$ cat src/rtl/mem_port_arbiter_if.sv
// mem_port_arbiter_if
// Bundles the requester handshakes (fetch port F, data port D) and the
// single-port memory bus that mem_port_arbiter sequences.
//   slave  : arbiter view (takes requests and read data, drives done/rdata/mem_*)
//   master : environment view (control unit requesters plus the memory)
// Signals:
//   f_req/f_addr -> f_done/f_rdata                     fetch handshake (read-only)
//   d_req/d_we/d_addr/d_wdata -> d_done/d_rdata        data/stack handshake
//   mem_addr/mem_wdata/mem_we -> mem_rdata             memory bus (1-cycle read latency)
//   busy, owner                                        arbiter status
interface mem_port_arbiter_if #(
    parameter int WIDTH = 16
);
    logic             f_req;
    logic [WIDTH-1:0] f_addr;
    logic             f_done;
    logic [WIDTH-1:0] f_rdata;

    logic             d_req;
    logic             d_we;
    logic [WIDTH-1:0] d_addr;
    logic [WIDTH-1:0] d_wdata;
    logic             d_done;
    logic [WIDTH-1:0] d_rdata;

    logic [WIDTH-1:0] mem_addr;
    logic [WIDTH-1:0] mem_wdata;
    logic             mem_we;
    logic [WIDTH-1:0] mem_rdata;

    logic             busy;
    logic             owner;

    modport slave (
        input  f_req, f_addr, d_req, d_we, d_addr, d_wdata, mem_rdata,
        output f_done, f_rdata, d_done, d_rdata, mem_addr, mem_wdata, mem_we, busy, owner
    );

    modport master (
        output f_req, f_addr, d_req, d_we, d_addr, d_wdata, mem_rdata,
        input  f_done, f_rdata, d_done, d_rdata, mem_addr, mem_wdata, mem_we, busy, owner
    );
endinterface

$ cat src/rtl/mem_port_arbiter.sv
// mem_port_arbiter
// Shares one single-port data memory between instruction fetch (F, read-only)
// and data/stack access (D, read or write). D has fixed priority, but after
// STARVE_LIMIT consecutive D grants with F pending, F is forced through.
// Each access is IDLE -> ACCESS -> RESP: grant edge to done pulse is 2 cycles,
// back-to-back issue interval is 3 cycles. All outputs are registered.
// Ports:
//   clock : system clock, rising edge
//   reset : synchronous, active-high; drops any access in flight
//   bus   : mem_port_arbiter_if.slave (requester handshakes, memory bus, busy/owner)
module mem_port_arbiter #(
    parameter int STARVE_LIMIT = 2,
    parameter int WIDTH        = 16
) (
    input logic               clock,
    input logic               reset,
    mem_port_arbiter_if.slave bus
);
    typedef enum logic [1:0] {IDLE, ACCESS, RESP} state_t;

    localparam logic [1:0] STARVE_MAX = 2'(STARVE_LIMIT);

    state_t           state;
    logic [1:0]       starve_cnt;
    logic             acc_we;      // write flag of the access in flight; mem_we drops after ACCESS
    logic             d_wins;

    logic [WIDTH-1:0] mem_addr_q;
    logic [WIDTH-1:0] mem_wdata_q;
    logic [WIDTH-1:0] f_rdata_q;
    logic [WIDTH-1:0] d_rdata_q;
    logic             mem_we_q;
    logic             f_done_q;
    logic             d_done_q;
    logic             busy_q;
    logic             owner_q;

    // D wins unless F has waited through STARVE_LIMIT D grants in a row.
    always_comb begin
        d_wins = bus.d_req && !(bus.f_req && (starve_cnt == STARVE_MAX));
    end

    always_ff @(posedge clock) begin
        if (reset) begin
            state       <= IDLE;
            starve_cnt  <= '0;
            acc_we      <= 1'b0;
            mem_addr_q  <= '0;
            mem_wdata_q <= '0;
            f_rdata_q   <= '0;
            d_rdata_q   <= '0;
            mem_we_q    <= 1'b0;
            f_done_q    <= 1'b0;
            d_done_q    <= 1'b0;
            busy_q      <= 1'b0;
            owner_q     <= 1'b0;
        end else begin
            f_done_q <= 1'b0;
            d_done_q <= 1'b0;
            case (state)
                IDLE: begin
                    if (bus.f_req || bus.d_req) begin
                        state  <= ACCESS;
                        busy_q <= 1'b1;
                        if (d_wins) begin
                            owner_q     <= 1'b1;
                            mem_addr_q  <= bus.d_addr;
                            mem_wdata_q <= bus.d_wdata;
                            mem_we_q    <= bus.d_we;
                            acc_we      <= bus.d_we;
                            if (!bus.f_req) begin
                                starve_cnt <= '0;
                            end else if (starve_cnt != STARVE_MAX) begin
                                starve_cnt <= starve_cnt + 2'd1;
                            end
                        end else begin
                            owner_q    <= 1'b0;
                            mem_addr_q <= bus.f_addr;
                            mem_we_q   <= 1'b0;
                            acc_we     <= 1'b0;
                            starve_cnt <= '0;
                        end
                    end else begin
                        // f_req is low here, so F is not being starved
                        starve_cnt <= '0;
                    end
                end
                ACCESS: begin
                    mem_we_q <= 1'b0;
                    state    <= RESP;
                end
                RESP: begin
                    busy_q <= 1'b0;
                    state  <= IDLE;
                    if (owner_q) begin
                        d_done_q <= 1'b1;
                        if (!acc_we) begin
                            d_rdata_q <= bus.mem_rdata;
                        end
                    end else begin
                        f_done_q  <= 1'b1;
                        f_rdata_q <= bus.mem_rdata;
                    end
                end
                default: state <= IDLE;
            endcase
        end
    end

    assign bus.mem_addr  = mem_addr_q;
    assign bus.mem_wdata = mem_wdata_q;
    assign bus.mem_we    = mem_we_q;
    assign bus.f_rdata   = f_rdata_q;
    assign bus.d_rdata   = d_rdata_q;
    assign bus.f_done    = f_done_q;
    assign bus.d_done    = d_done_q;
    assign bus.busy      = busy_q;
    assign bus.owner     = owner_q;
endmodule

$ cat src/flat_wrapper.sv
// flat-port wrapper written by rule: the top's interface ports become plain ports
module mem_port_arbiter_flat 
#(
    parameter int STARVE_LIMIT = 2,
    parameter int WIDTH        = 16
)
  (clock, reset, bus_f_req, bus_f_addr, bus_d_req, bus_d_we, bus_d_addr, bus_d_wdata, bus_mem_rdata, bus_f_done, bus_f_rdata, bus_d_done, bus_d_rdata, bus_mem_addr, bus_mem_wdata, bus_mem_we, bus_busy, bus_owner);
  mem_port_arbiter_if #(.WIDTH(WIDTH)) bus_i ();
  input logic clock;
  input logic reset;
  input wire logic [$bits(bus_i.f_req)-1:0] bus_f_req;
  input wire logic [$bits(bus_i.f_addr)-1:0] bus_f_addr;
  input wire logic [$bits(bus_i.d_req)-1:0] bus_d_req;
  input wire logic [$bits(bus_i.d_we)-1:0] bus_d_we;
  input wire logic [$bits(bus_i.d_addr)-1:0] bus_d_addr;
  input wire logic [$bits(bus_i.d_wdata)-1:0] bus_d_wdata;
  input wire logic [$bits(bus_i.mem_rdata)-1:0] bus_mem_rdata;
  output wire logic [$bits(bus_i.f_done)-1:0] bus_f_done;
  output wire logic [$bits(bus_i.f_rdata)-1:0] bus_f_rdata;
  output wire logic [$bits(bus_i.d_done)-1:0] bus_d_done;
  output wire logic [$bits(bus_i.d_rdata)-1:0] bus_d_rdata;
  output wire logic [$bits(bus_i.mem_addr)-1:0] bus_mem_addr;
  output wire logic [$bits(bus_i.mem_wdata)-1:0] bus_mem_wdata;
  output wire logic [$bits(bus_i.mem_we)-1:0] bus_mem_we;
  output wire logic [$bits(bus_i.busy)-1:0] bus_busy;
  output wire logic [$bits(bus_i.owner)-1:0] bus_owner;
  assign bus_i.f_req = bus_f_req;
  assign bus_i.f_addr = bus_f_addr;
  assign bus_i.d_req = bus_d_req;
  assign bus_i.d_we = bus_d_we;
  assign bus_i.d_addr = bus_d_addr;
  assign bus_i.d_wdata = bus_d_wdata;
  assign bus_i.mem_rdata = bus_mem_rdata;
  assign bus_f_done = bus_i.f_done;
  assign bus_f_rdata = bus_i.f_rdata;
  assign bus_d_done = bus_i.d_done;
  assign bus_d_rdata = bus_i.d_rdata;
  assign bus_mem_addr = bus_i.mem_addr;
  assign bus_mem_wdata = bus_i.mem_wdata;
  assign bus_mem_we = bus_i.mem_we;
  assign bus_busy = bus_i.busy;
  assign bus_owner = bus_i.owner;
  mem_port_arbiter #(.STARVE_LIMIT(STARVE_LIMIT), .WIDTH(WIDTH)) u_core (.clock(clock), .reset(reset), .bus(bus_i));
endmodule
$ cat config.mk
export PLATFORM = asap7
export DESIGN_NAME = mem_port_arbiter_flat
export DESIGN_NICKNAME = d
export VERILOG_FILES = /design/src/rtl/mem_port_arbiter_if.sv /design/src/rtl/mem_port_arbiter.sv /design/src/flat_wrapper.sv
export SDC_FILE = /design/constraint.sdc
export NUM_CORES = 1
export LEC_CHECK = 0
export ABC_AREA = 1
export BUFFER_PORTS_ARGS = -buffer_cell BUFx2_ASAP7_75t_R
export CAP_MARGIN = 20
export CORE_MARGIN = 1.5
export CORE_UTILIZATION = 40
export CORNER = TC
export CTS_BUF_LIST = BUFx4_ASAP7_75t_R
export DETAILED_ROUTE_END_ITERATION = 10
export PLACE_DENSITY_LB_ADDON = 0.3
export SLEW_MARGIN = 20
export SYNTH_ARGS = -nofsm -noshare
export SYNTH_HDL_FRONTEND = slang
export SYNTH_SLANG_ARGS = --single-unit
$ cat constraint.sdc
# times in ps, capacitances in fF
create_clock -name clock -period 204 [get_ports clock]
set_input_delay 30.6 -clock clock [delete_from_list [all_inputs] [get_ports clock]]
set_output_delay 30.6 -clock clock [all_outputs]
set_load 1 [all_outputs]
# After elaboration in Yosys (flattened, before gate mapping)
# Index checks and enable logic that the tools add are counted.
op_classes:
  add_sub_neg: 1
  eq_ne: 6
  mux: 15
  bitwise_logic: 3
  reduce_logical: 15
ops:
  columns: ["op", "count"]
  rows:
  - ["$mux W16", 1]
  - ["$mux W2", 5]
  - ["$reduce_and A2 Y1", 5]
  - ["$mux W1", 6]
  - ["$reduce_and A3 Y1", 2]
  - ["$eq A2 B2 Y1 const B", 2]
  - ["$ne A4 B4 Y1 const B", 1]
  - ["$pmux W1 S2", 2]
  - ["$pmux W2 S2", 1]
  - ["$reduce_bool A2 Y1", 2]
  - ["$not A1 Y1", 3]
  - ["$add A2 B1 Y2 const B", 1]
  - ["$eq A2 B1 Y1 const B", 1]
  - ["$logic_and A1 B1 Y1", 2]
  - ["$logic_not A2 Y1", 1]
  - ["$ne A2 B1 Y1 const B", 1]
  - ["$ne A2 B2 Y1 const B", 1]
  - ["$reduce_or A2 Y1", 1]
  - ["$logic_not A1 Y1", 1]
  - ["$logic_or A1 B1 Y1", 1]
word_totals:
  regBits: 74
  input_bits: 69
  output_inout_bits: 69
  wordCells: 52

# Depth between registers and ports, before layout
# Gate-level depths: netlist of run 1.
depth:
  ltp_word: 7
  ltp_mapped: 6

# Worst setup path after synthesis of run 1
# Ideal clock, no wire load.
synth_path:
  kind: "register to register"
  start: "reg u_core.state[0]"
  end: "reg u_core.f_rdata_q[0], in the netlist u_core.bus.f_rdata[0]"
  setup_time_ps: 18.0
  arrival_ps: 196.5
  t_required_ps: 186.0
  path_slack_ps: -10.5
  stages_incl_launch_ff: 6
  n_path_buf: 1
  synth_period_minus_slack_ps: 214.5
  cell_sequence: "DFFHQNx1 -> INVx2 -> NOR2x1 -> NAND2x2 -> BUFx3 -> OA21x2"
synth_between:
  elab_chain_len: 2
synth_lines:
  columns: ["item", "line", "source"]
  rows:
  - ["from (decl)", "mem_port_arbiter.sv:23", "state_t state;"]
  - ["from (signal assigned)", "mem_port_arbiter.sv:45", "state <= IDLE;"]
  - ["from (signal assigned)", "mem_port_arbiter.sv:63", "state <= ACCESS;"]
  - ["from (signal assigned)", "mem_port_arbiter.sv:90", "state <= RESP;"]
  - ["$eq A2 B2 Y1", "mem_port_arbiter.sv:60", "case (state)"]
  - ["$reduce_and A2 Y1 (no line)", null, null]
  - ["to (signal assigned)", "mem_port_arbiter.sv:102", "f_rdata_q <= bus.mem_rdata;"]
  - ["to (decl)", "mem_port_arbiter.sv:30", "logic [WIDTH-1:0] f_rdata_q;"]
# No other way between the ends.
# A chain may end at the register's enable or synchronous reset.

# Worst setup path in the final report of run 1
layout_path:
  start: "reg u_core.state[0]"
  end: "reg u_core.mem_wdata_q[14], in the netlist u_core.bus.mem_wdata[14]"
layout_between:
  elab_chain_len: 2
layout_lines:
  columns: ["item", "line", "source"]
  rows:
  - ["$logic_not A2 Y1", "mem_port_arbiter.sv:60", null]
  - ["$reduce_and A3 Y1 (no line)", null, null]
  - ["to (signal assigned)", "mem_port_arbiter.sv:68", "mem_wdata_q <= bus.d_wdata;"]
  - ["to (decl)", "mem_port_arbiter.sv:29", "logic [WIDTH-1:0] mem_wdata_q;"]
# No other way between the ends.

==> flow_summary.ini, run 1 <==
[worst_setup_path]
critPathArrivalTime_ps = 267
reg2reg_setup_slack_ps = -5
highest_net_fanout_along_the_worst_path = 6
cp-end-kind = register
worst-endpoint-required_ps = 262
worst-setup-path-type = reg2reg
crit_path_start_kind = register

[timing]
rsz0062_at_grt = yes
hold_slack_ps = 3.26
worst_clock_skew_ps = 4.24
setup_viol = 30
tightest_slew_ps = 70.6
setup_slack_ps = -4.71
report.final.slew_viol_count = 0
fmax_mhz = 4790
finalCritPeriodShare_pct = 102
timing.slew.headroom_pct = 78.0
final_hold_viol_count = 0
setup_tns_ps = -66.9
fin_crit_ps = 209

[power_and_ir_drop]
power_frac_comb_pct = 27.9
worst_vdd_ir_mv = 4.33
p_per_area_nw_per_um2 = 13200
power_dissipated_by_switching_net_loads_uw = 313
internal_power_uw = 700
cellLeakagePower_uw = 0.0689
p_seq_share_pct = 47.2
p_sw_share_pct = 30.9
power.clock.fraction_pct = 24.9

[placement]
routabilityCongestion = 0.541
port_buffers = 137
post_detailed_placement_cell_area_um2 = 66.1
hpwl_um = 898

[logic_synthesis]
yosys_register_bits = 74
synth.top_cell.area_share_pct = 41.2
synthesis.area_um2 = 52.3
synth_flop_cell = DFFHQNx1
ys_seq_area_share_pct = 41.2
synth_nets = 473
post_synth_inst_count = 404
yosysUniqueCellTypes = 22
postSynth.asyncResetShare_pct = 0
synth.yosys.warnings = 1
netlist_top_cells_area = DFFHQNx1 41%, AOI21x1 16%, INVx1 7.6%
post_synth.cell_area_avg_um2 = 0.129
synth_top_cell_by_area = DFFHQNx1

[routing]
vias = 4263
detail_route.wirelength.m2_um = 499
totalWireLength_mm = 1.26
post-route-drc-count = 0
drt-initial-drc-count = 37
drt-vias-per-instance = 5.83
final_antenna_net_count = 0
routed-wl-m3_um = 542
routedWlPerCell_um = 1.72
drt_first_pass_iters = 3
route.m4.wl_um = 147

[final_layout]
most-common-layout-cells = 202 x BUFx2, 89 x INVx1, 74 x DFFHQNx1, 70 x AOI21x1, 33 x OAI21x1
fin_util_pct = 60.9
final_common_cell = BUFx2
num_antenna_cells = 0
drive_above_1_share_pct = 46.8
fillCellCount = 628
layout.nets = 713
area_delta_synth_final_pct = 46.9
final_design_area_no_fill_um2 = 76.9

[floorplan]
die_area_um2 = 208
die_x_um = 14.4
io-pin-count = 138
fp.coreArea_um2 = 126
core.rowCount = 41
chipHeight_um = 14.4
floorplan.initialDensity_pct = 41.5

[clock_tree]
tritoncts_num_sinks = 74
worstSkewPairLatency_ps = 63
clkSlewWorstSetupHoldPaths_ps = 25
ctsLongestPathBuffers = 2
cts_made_buffers = 9
cts.root.buffer_cell = BUFx4
ctsHtreeMaxLevel = 3
cts_tree = built

[grt]
grt_start_max_net_pins = 31
globalRouteTotalUtil_pct = 7.11
grt_first_pass_wirelength_mm = 1.97
first_global_vias = 4176
global_route.overflow_total = 0

[outcome]
failed_checks = setup timing
status = finished with violations

[flow_run]
maxcap_violations = 0

[worst_hold_path]
holdCritPathClass = in2reg
## flip-flops by register name, indices dropped and copies added, names as in the netlist, 2 cells and up
signal and flops:
u_core.bus.d_rdata 16, u_core.bus.f_rdata 16, u_core.bus.mem_addr 16, u_core.bus.mem_wdata 16, u_core.starve_cnt 2, u_core.state 2
## what timing repair did
item / 4_1_cts / 5_1_grt
setup buffers: 7 / 7
gates resized for setup: 17 / 38
pin swaps: 14 / 10
hold endpoints to repair: 67 / 0
cloned: 2 / 6
hold buffers: 66 / 0
setup endpoints to repair: 67 / 68
## synthesized netlist by cell type, drive strengths merged, types with 16 or more instances
library cell	count
DFFHQN	74
NAND2	23
BUF	25
NOR2	25
AOI211	16
AO21	19
AOI21	70
INV	94
OAI21	33
NAND3	17
## worst paths after layout
| check | from | endpoint | cells after the start |
|---|---|---|---|
| max | u_core.state[0]$_SDFFE_PP0P_ | u_core.bus.mem_wdata[14]$_SDFFE_PP0P_ | 7 |
| min | bus_f_addr[2] | u_core.bus.mem_addr[2]$_SDFFE_PP0P_ | 4 |
| max reg2reg | u_core.state[0]$_SDFFE_PP0P_ | u_core.bus.mem_wdata[14]$_SDFFE_PP0P_ | 7 |
| min reg2reg | u_core.bus.f_rdata[15]$_SDFFE_PP0P_ | u_core.bus.f_rdata[15]$_SDFFE_PP0P_ | 1 |
## cell families after synthesis
| family | synth area share, % |
|---|---|
| flops | 41.2 |
| buf+inv | 12.0 |
| simple gates | 14.8 |
| compound gates | 31.9 |
## final cells by class
cell class              instances  area, um^2  area share (%)
inverters                      94        4.18            5.44
flip-flops and latches         74        21.6            28.1
clock buffers                  10        1.02            1.33
clock inverters                 6       0.423           0.550
repair buffers                253        21.1            27.4
multi-input cells             212        26.2            34.1
well taps                      82        2.39            3.11
## stage by stage
step / cells / setup WS, ps / power [uW]
after floorplan: 404 / -4.41 / 637
after global placement: 628 / -13.5 / 717
after detailed placement: 628 / -17.1 / 719
after CTS: 718 / -3.28 / 993
after global routing: 731 / -10.2 / 1050
final: 731 / -4.71 / 1010
## per-layer routing
metal  vias up  track usage (%)  part of all wire [%]
M1        1751                -                     -
M2        2195             16.0                    40
M3         251             12.3                    43
M4          66             3.66                    12
M5           0             3.29                   5.2
M6           0                0                     0
M7           -                0                     0
## critical path, stage by stage, from the launching register on
cell and delay, ps:
DFFHQNx1 61, BUFx3 28, BUFx6f 18, NAND2x2 12
NOR2x2 22, BUFx6f 28, NAND3x1 21, AOI21x1 12
## power by group through the flow
| stage | clock, uW | sequential (uW) | combinational (uW) |
|---|---|---|---|
| floorplan | 0 | 496 | 141 |
| finish | 252 | 478 | 283 |
| detailed placement | 0 | 497 | 222 |
| global placement | 0 | 497 | 220 |
| global route | 269 | 480 | 297 |
| CTS | 257 | 479 | 258 |
(Power assumes the default switching activity.)
==> inputs of run 2 (changes only) <==
Settings changed: BUFFER_PORTS_ARGS -buffer_cell BUFx2_ASAP7_75t_R to default, DONT_BUFFER_PORTS from default to 1, MAX_ROUTING_LAYER from default to M5.
==> run 2 against run 1 <==
  * The run ends with hold timing, setup timing unresolved
  * Clock power is 3% lower
  * Maximum frequency increased by 0.78%
  * Register-to-register slack gained 2 ps
  * Count of clock-buffer cells in the layout grew 2
  * Combinational power fell by 24%
  * First-iteration DRC count increased by 62%
  * Hold slack lost 39 ps
  * Largest cell class unchanged
  * Largest power group unchanged
==> flow_summary.ini, run 2 (synthesized netlist as in run 1, its figures left out) <==
[outcome]
status = finished with violations
failed_checks = hold timing, setup timing

[clock_tree]
clkSlewWorstSetupHoldPaths_ps = 22
cts_tree = built
tritoncts_num_sinks = 74
ctsLongestPathBuffers = 2
worstSkewPairLatency_ps = 62
cts.root.buffer_cell = BUFx4
ctsHtreeMaxLevel = 3
cts_made_buffers = 9

[floorplan]
floorplan.initialDensity_pct = 41.5
io-pin-count = 138
fp.coreArea_um2 = 126
chipHeight_um = 14.4
die_area_um2 = 208
core.rowCount = 41
die_x_um = 14.4

[routing]
vias = 3830
drt-vias-per-instance = 6.30
route.m4.wl_um = 180
routed-wl-m3_um = 534
totalWireLength_mm = 1.24
routedWlPerCell_um = 2.03
detail_route.wirelength.m2_um = 441
post-route-drc-count = 0
drt_first_pass_iters = 3
drt-initial-drc-count = 60
final_antenna_net_count = 0

[placement]
routabilityCongestion = 0.595
hpwl_um = 851
placedCellCount = 491
post_detailed_placement_cell_area_um2 = 56.1
port_buffers = 0
post-place-ws_ps = -14.8

[grt]
grt_start_max_net_pins = 57
global_route.overflow_total = 0
grt_first_pass_wirelength_mm = 1.83
first_global_vias = 3726
globalRouteTotalUtil_pct = 9.07

[final_layout]
register_area_um2 = 21.6
layoutNonFillerInstCount = 608
area_delta_synth_final_pct = 27.0
drive_above_1_share_pct = 31.7
multiInputGateArea_um2 = 25.3
num_antenna_cells = 0
fin_util_pct = 52.7
most-common-layout-cells = 92 x BUFx2, 89 x INVx1, 74 x DFFHQNx1, 70 x AOI21x1, 33 x OAI21x1
final_common_cell = BUFx2
layout.nets = 593
final_design_area_no_fill_um2 = 66.4
fillCellCount = 615

[timing]
timing.slew.headroom_pct = 62.4
final_hold_viol_count = 50
fin_crit_ps = 207
report.final.slew_viol_count = 0
fmax_mhz = 4830
rsz0062_at_grt = yes
setup_slack_ps = -3.09
hold_slack_ps = -35.6
finalCritPeriodShare_pct = 102
tightest_slew_ps = 120
setup_viol = 12
worst_clock_skew_ps = 3.85

[worst_setup_path]
crit_path_start_kind = register
cp-end-kind = register
highest_net_fanout_along_the_worst_path = 12
critPathArrivalTime_ps = 258
timing.reg2reg.worst_path_depth = 6
worst-setup-path-type = reg2reg
worst-endpoint-required_ps = 255

[power_and_ir_drop]
cellLeakagePower_uw = 0.0555
p_per_area_nw_per_um2 = 14100
worst_vdd_ir_mv = 3.91

[worst_hold_path]
holdPathStages = 1
holdCritPathClass = in2reg

[flow_run]
maxcap_violations = 0
[run 2: final timing paths]
path	slack, ps	end	start
setup / recovery	-3	u_core.bus.mem_addr[1]$_SDFFE_PP0P_	u_core.starve_cnt[1]$_SDFFE_PP0P_
hold / removal	-36	u_core.bus.f_rdata[7]$_SDFFE_PP0P_	reset
setup reg to reg	-3	u_core.bus.mem_addr[1]$_SDFFE_PP0P_	u_core.starve_cnt[1]$_SDFFE_PP0P_
hold reg to reg	58	u_core.bus.f_rdata[6]$_SDFFE_PP0P_	u_core.bus.f_rdata[6]$_SDFFE_PP0P_
[run 2: final cells by class]
type | count | share of cell area, %
Clock buffer | 12 | 1.84
Clock inverter | 1 | 0.0878
Inverter | 94 | 6.30
Multi-Input combinational cell | 213 | 38.2
Sequential cell | 74 | 32.5
Tap cell | 82 | 3.60
Timing Repair Buffer | 132 | 17.5
[run 2: repair_timing]
action	4_1_cts	5_1_grt
pin swaps	2	15
cloned	1	4
resized for setup	11	14
setup buffers	4	3
endpoints found under the setup margin	40	65
hold endpoints to repair	74	56
hold buffers	71	22
[run 2: report_power, final]
| part | switching [uW] | total [uW] | internal, uW |
|---|---|---|---|
| clock | 137 | 244 | 106 |
| sequential | 14.2 | 479 | 465 |
| combinational | 120 | 216 | 96.2 |
| total | 271 | 939 | 668 |
[run 2: worst max-delay path, stage by stage, from the launching register on]
cell and delay [ps]:
DFFHQNx1 66, INVx2 18, NAND2x1 12, OAI21x1 24, BUFx5 41, AOI21x1 15, AOI21x1 15
[run 2: stage by stage]
| stage | total power (uW) | TNS [ps] | hold WS [ps] |
|---|---|---|---|
| floorplan | 637 | -120 | 35.3 |
| global placement | 657 | -120 | 31.9 |
| detailed placement | 659 | -224 | 32.9 |
| CTS | 928 | -8.47 | -37.9 |
| global route | 971 | -266 | -41.7 |
| finish | 939 | -13.6 | -35.6 |
[run 2: layer usage]
layer  share of wire, %  global-route usage (%)
M5                  6.3                    3.70
M2                   36                    13.7
M6                    0                       -
M3                   43                    12.1
M4                   15                    5.13
M7                    0                       -
==> inputs of run 3 (changes only) <==
Settings changed: CORE_ASPECT_RATIO from default to 2, CORE_UTILIZATION 40 to 55.
==> run 3 against run 2 <==
  * The flow finishes with violations (setup timing)
  * Largest power group unchanged
  * Register-to-register slack worse by 4 ps
  * Clock power down 2%
  * Global-route usage up 2.2 points
  * Sequential power about the same
  * Critical path type unchanged
  * Worst setup slack worse by 3.5 ps
  * Clock skew down 0.093 ps
  * First-iteration DRC count down 1.7%
  * Utilization up 22 points
  * Via count up 5.1%
==> flow_summary.ini, run 3 (synthesized netlist as in run 1, its figures left out) <==
[outcome]
status = finished with violations
failed_checks = setup timing

[worst_setup_path]
reg2reg_from = u_core.state[1]$_SDFFE_PP0P_
cpPeakStageDelay_ps = 66
critPathArrivalTime_ps = 260
slowest_stage = DFFHQNx1
crit_buf_inv = 1
cp-end-kind = register
highest_net_fanout_along_the_worst_path = 28
worst-endpoint-required_ps = 253
timing.reg2reg.worst_path_depth = 5
cp_top_family = flip-flops
cells_traversed_along_the_worst_timing_path = AND2x2 > NAND2x2 > BUFx24 > AO21x1 > AOI21x1
worst-setup-path-type = reg2reg
regToRegEndpoint = u_core.bus.mem_addr[10]$_SDFFE_PP0P_
reg2reg_setup_slack_ps = -7
cp_num_cells = 5
crit_path_start_kind = register

[grt]
globalRouteTotalUtil_pct = 11.3
first_global_vias = 3891
global_route.overflow_total = 0
grt_first_pass_wirelength_mm = 1.86
grt_start_max_net_pins = 56

[clock_tree]
cts_made_buffers = 9
worstSkewPairLatency_ps = 62
ctsHtreeMaxLevel = 3
ctsLongestPathBuffers = 2
clkSlewWorstSetupHoldPaths_ps = 25
cts.root.buffer_cell = BUFx4
cts_tree = built
tritoncts_num_sinks = 74

[worst_hold_path]
holdCritPathClass = in2reg
min_to = u_core.bus.mem_wdata[8]$_SDFFE_PP0P_
holdPathStages = 2
worst_hold_startpoint = reset

[routing]
routedWlPerCell_um = 1.87
route.m4.wl_um = 127
vias = 4024
drt-vias-per-instance = 6.03
drt-initial-drc-count = 59
detail_route.wirelength.m2_um = 373
totalWireLength_mm = 1.24
final_antenna_net_count = 0
drt_first_pass_iters = 2
post-route-drc-count = 0
routed-wl-m3_um = 655

[placement]
post_detailed_placement_cell_area_um2 = 56.6
routabilityCongestion = 0.562
hpwl_um = 839
port_buffers = 0

[floorplan]
chipHeight_um = 16.8
die_area_um2 = 166
core.rowCount = 50
die_x_um = 9.90
io-pin-count = 138
floorplan.initialDensity_pct = 56.5
fp.coreArea_um2 = 92.6

[timing]
final_hold_viol_count = 0
finalCritPeriodShare_pct = 103
tightest_slew_ps = 116
setup_viol = 15
fin_crit_ps = 211
report.final.slew_viol_count = 0
worst_clock_skew_ps = 3.76
fmax_mhz = 4750
setup_slack_ps = -6.63
rsz0062_at_grt = yes
timing.slew.headroom_pct = 63.6

[final_layout]
final_common_cell = BUFx2
layout.nets = 632
drive_above_1_share_pct = 36.2
final_design_area_no_fill_um2 = 69.6
num_antenna_cells = 0
most-common-layout-cells = 137 x BUFx2, 91 x INVx1, 74 x DFFHQNx1, 70 x AOI21x1, 33 x OAI21x1
area_delta_synth_final_pct = 33.0

[power_and_ir_drop]
worst_vdd_ir_mv = 3.20
power_frac_comb_pct = 24.5
power_dissipated_by_switching_net_loads_uw = 287
p_seq_share_pct = 50.4
p_total_uw = 950
cellLeakagePower_uw = 0.0579
p_per_area_nw_per_um2 = 13600
p_sw_share_pct = 30.2
internal_power_uw = 663
power.clock.fraction_pct = 25.0

[flow_run]
maxcap_violations = 0
[run 3: power groups by stage]
| stage | clock network (uW) | logic [uW] | registers, uW |
|---|---|---|---|
| 2_1_floorplan | 0 | 141 | 496 |
| 3_3_place_gp | 0 | 161 | 496 |
| 3_5_place_dp | 0 | 163 | 497 |
| 4_1_cts | 242 | 216 | 479 |
| 5_1_grt | 252 | 244 | 480 |
| 6_report | 238 | 233 | 479 |
[run 3: routing by layer]
metal / vias to the layer above / global-route usage, % / part of all wire, %
M7: - / - / 0
M6: 0 / - / 0
M5: 0 / 4.25 / 7.1
M4: 86 / 3.91 / 10
M3: 257 / 18.6 / 53
M2: 2088 / 15.4 / 30
M1: 1593 / - / -
[run 3: layout make-up]
class | instances | area, um^2
Clock buffer | 10 | 1.02
Clock inverter | 5 | 0.292
Fill cell | 389 | 23.0
Inverter | 94 | 4.16
Multi-Input combinational cell | 213 | 25.1
Sequential cell | 74 | 21.6
Tap cell | 100 | 2.92
Timing Repair Buffer | 171 | 14.5
[run 3: worst max-delay path by stage]
stage / start / end / slack [ps]
finish: u_core.state[1]$_SDFFE_PP0P_ / u_core.bus.mem_addr[10]$_SDFFE_PP0P_ / -7
global route: u_core.state[1]$_SDFFE_PP0P_ / u_core.bus.mem_addr[7]$_SDFFE_PP0P_ / -13
CTS: u_core.state[0]$_SDFFE_PP0P_ / u_core.bus.d_rdata[3]$_SDFFE_PP0P_ / -1
detailed placement: u_core.state[0]$_SDFFE_PP0P_ / u_core.bus.d_rdata[3]$_SDFFE_PP0P_ / -10
global placement: u_core.state[0]$_SDFFE_PP0P_ / u_core.bus.d_rdata[2]$_SDFFE_PP0P_ / -5
floorplan: u_core.state[1]$_SDFFE_PP0P_ / u_core.bus.mem_wdata[14]$_SDFFE_PP0P_ / -4
[run 3: per-stage QoR]
stage,setup WS (ps),TNS [ps],instances,utilization (%),hold slack [ps]
4_1_cts,-1.34,-2.60,626,71.3,-13.5
5_1_grt,-12.8,-244,667,75.1,1.69
3_3_place_gp,-4.94,-27.5,505,61.1,31.8
6_report,-6.63,-66.9,667,75.1,1.63
3_5_place_dp,-9.69,-68.6,505,61.1,32.2
2_1_floorplan,-4.41,-120,404,-,35.3
[run 3: timing repair]
| action | CTS | global route |
|---|---|---|
| setup buffers | 1 | 6 |
| hold buffers | 105 | 33 |
| hold endpoints to repair | 71 | 17 |
| setup endpoints to repair | 16 | 62 |
| pin swaps | 2 | 16 |
| cloned | 0 | 2 |
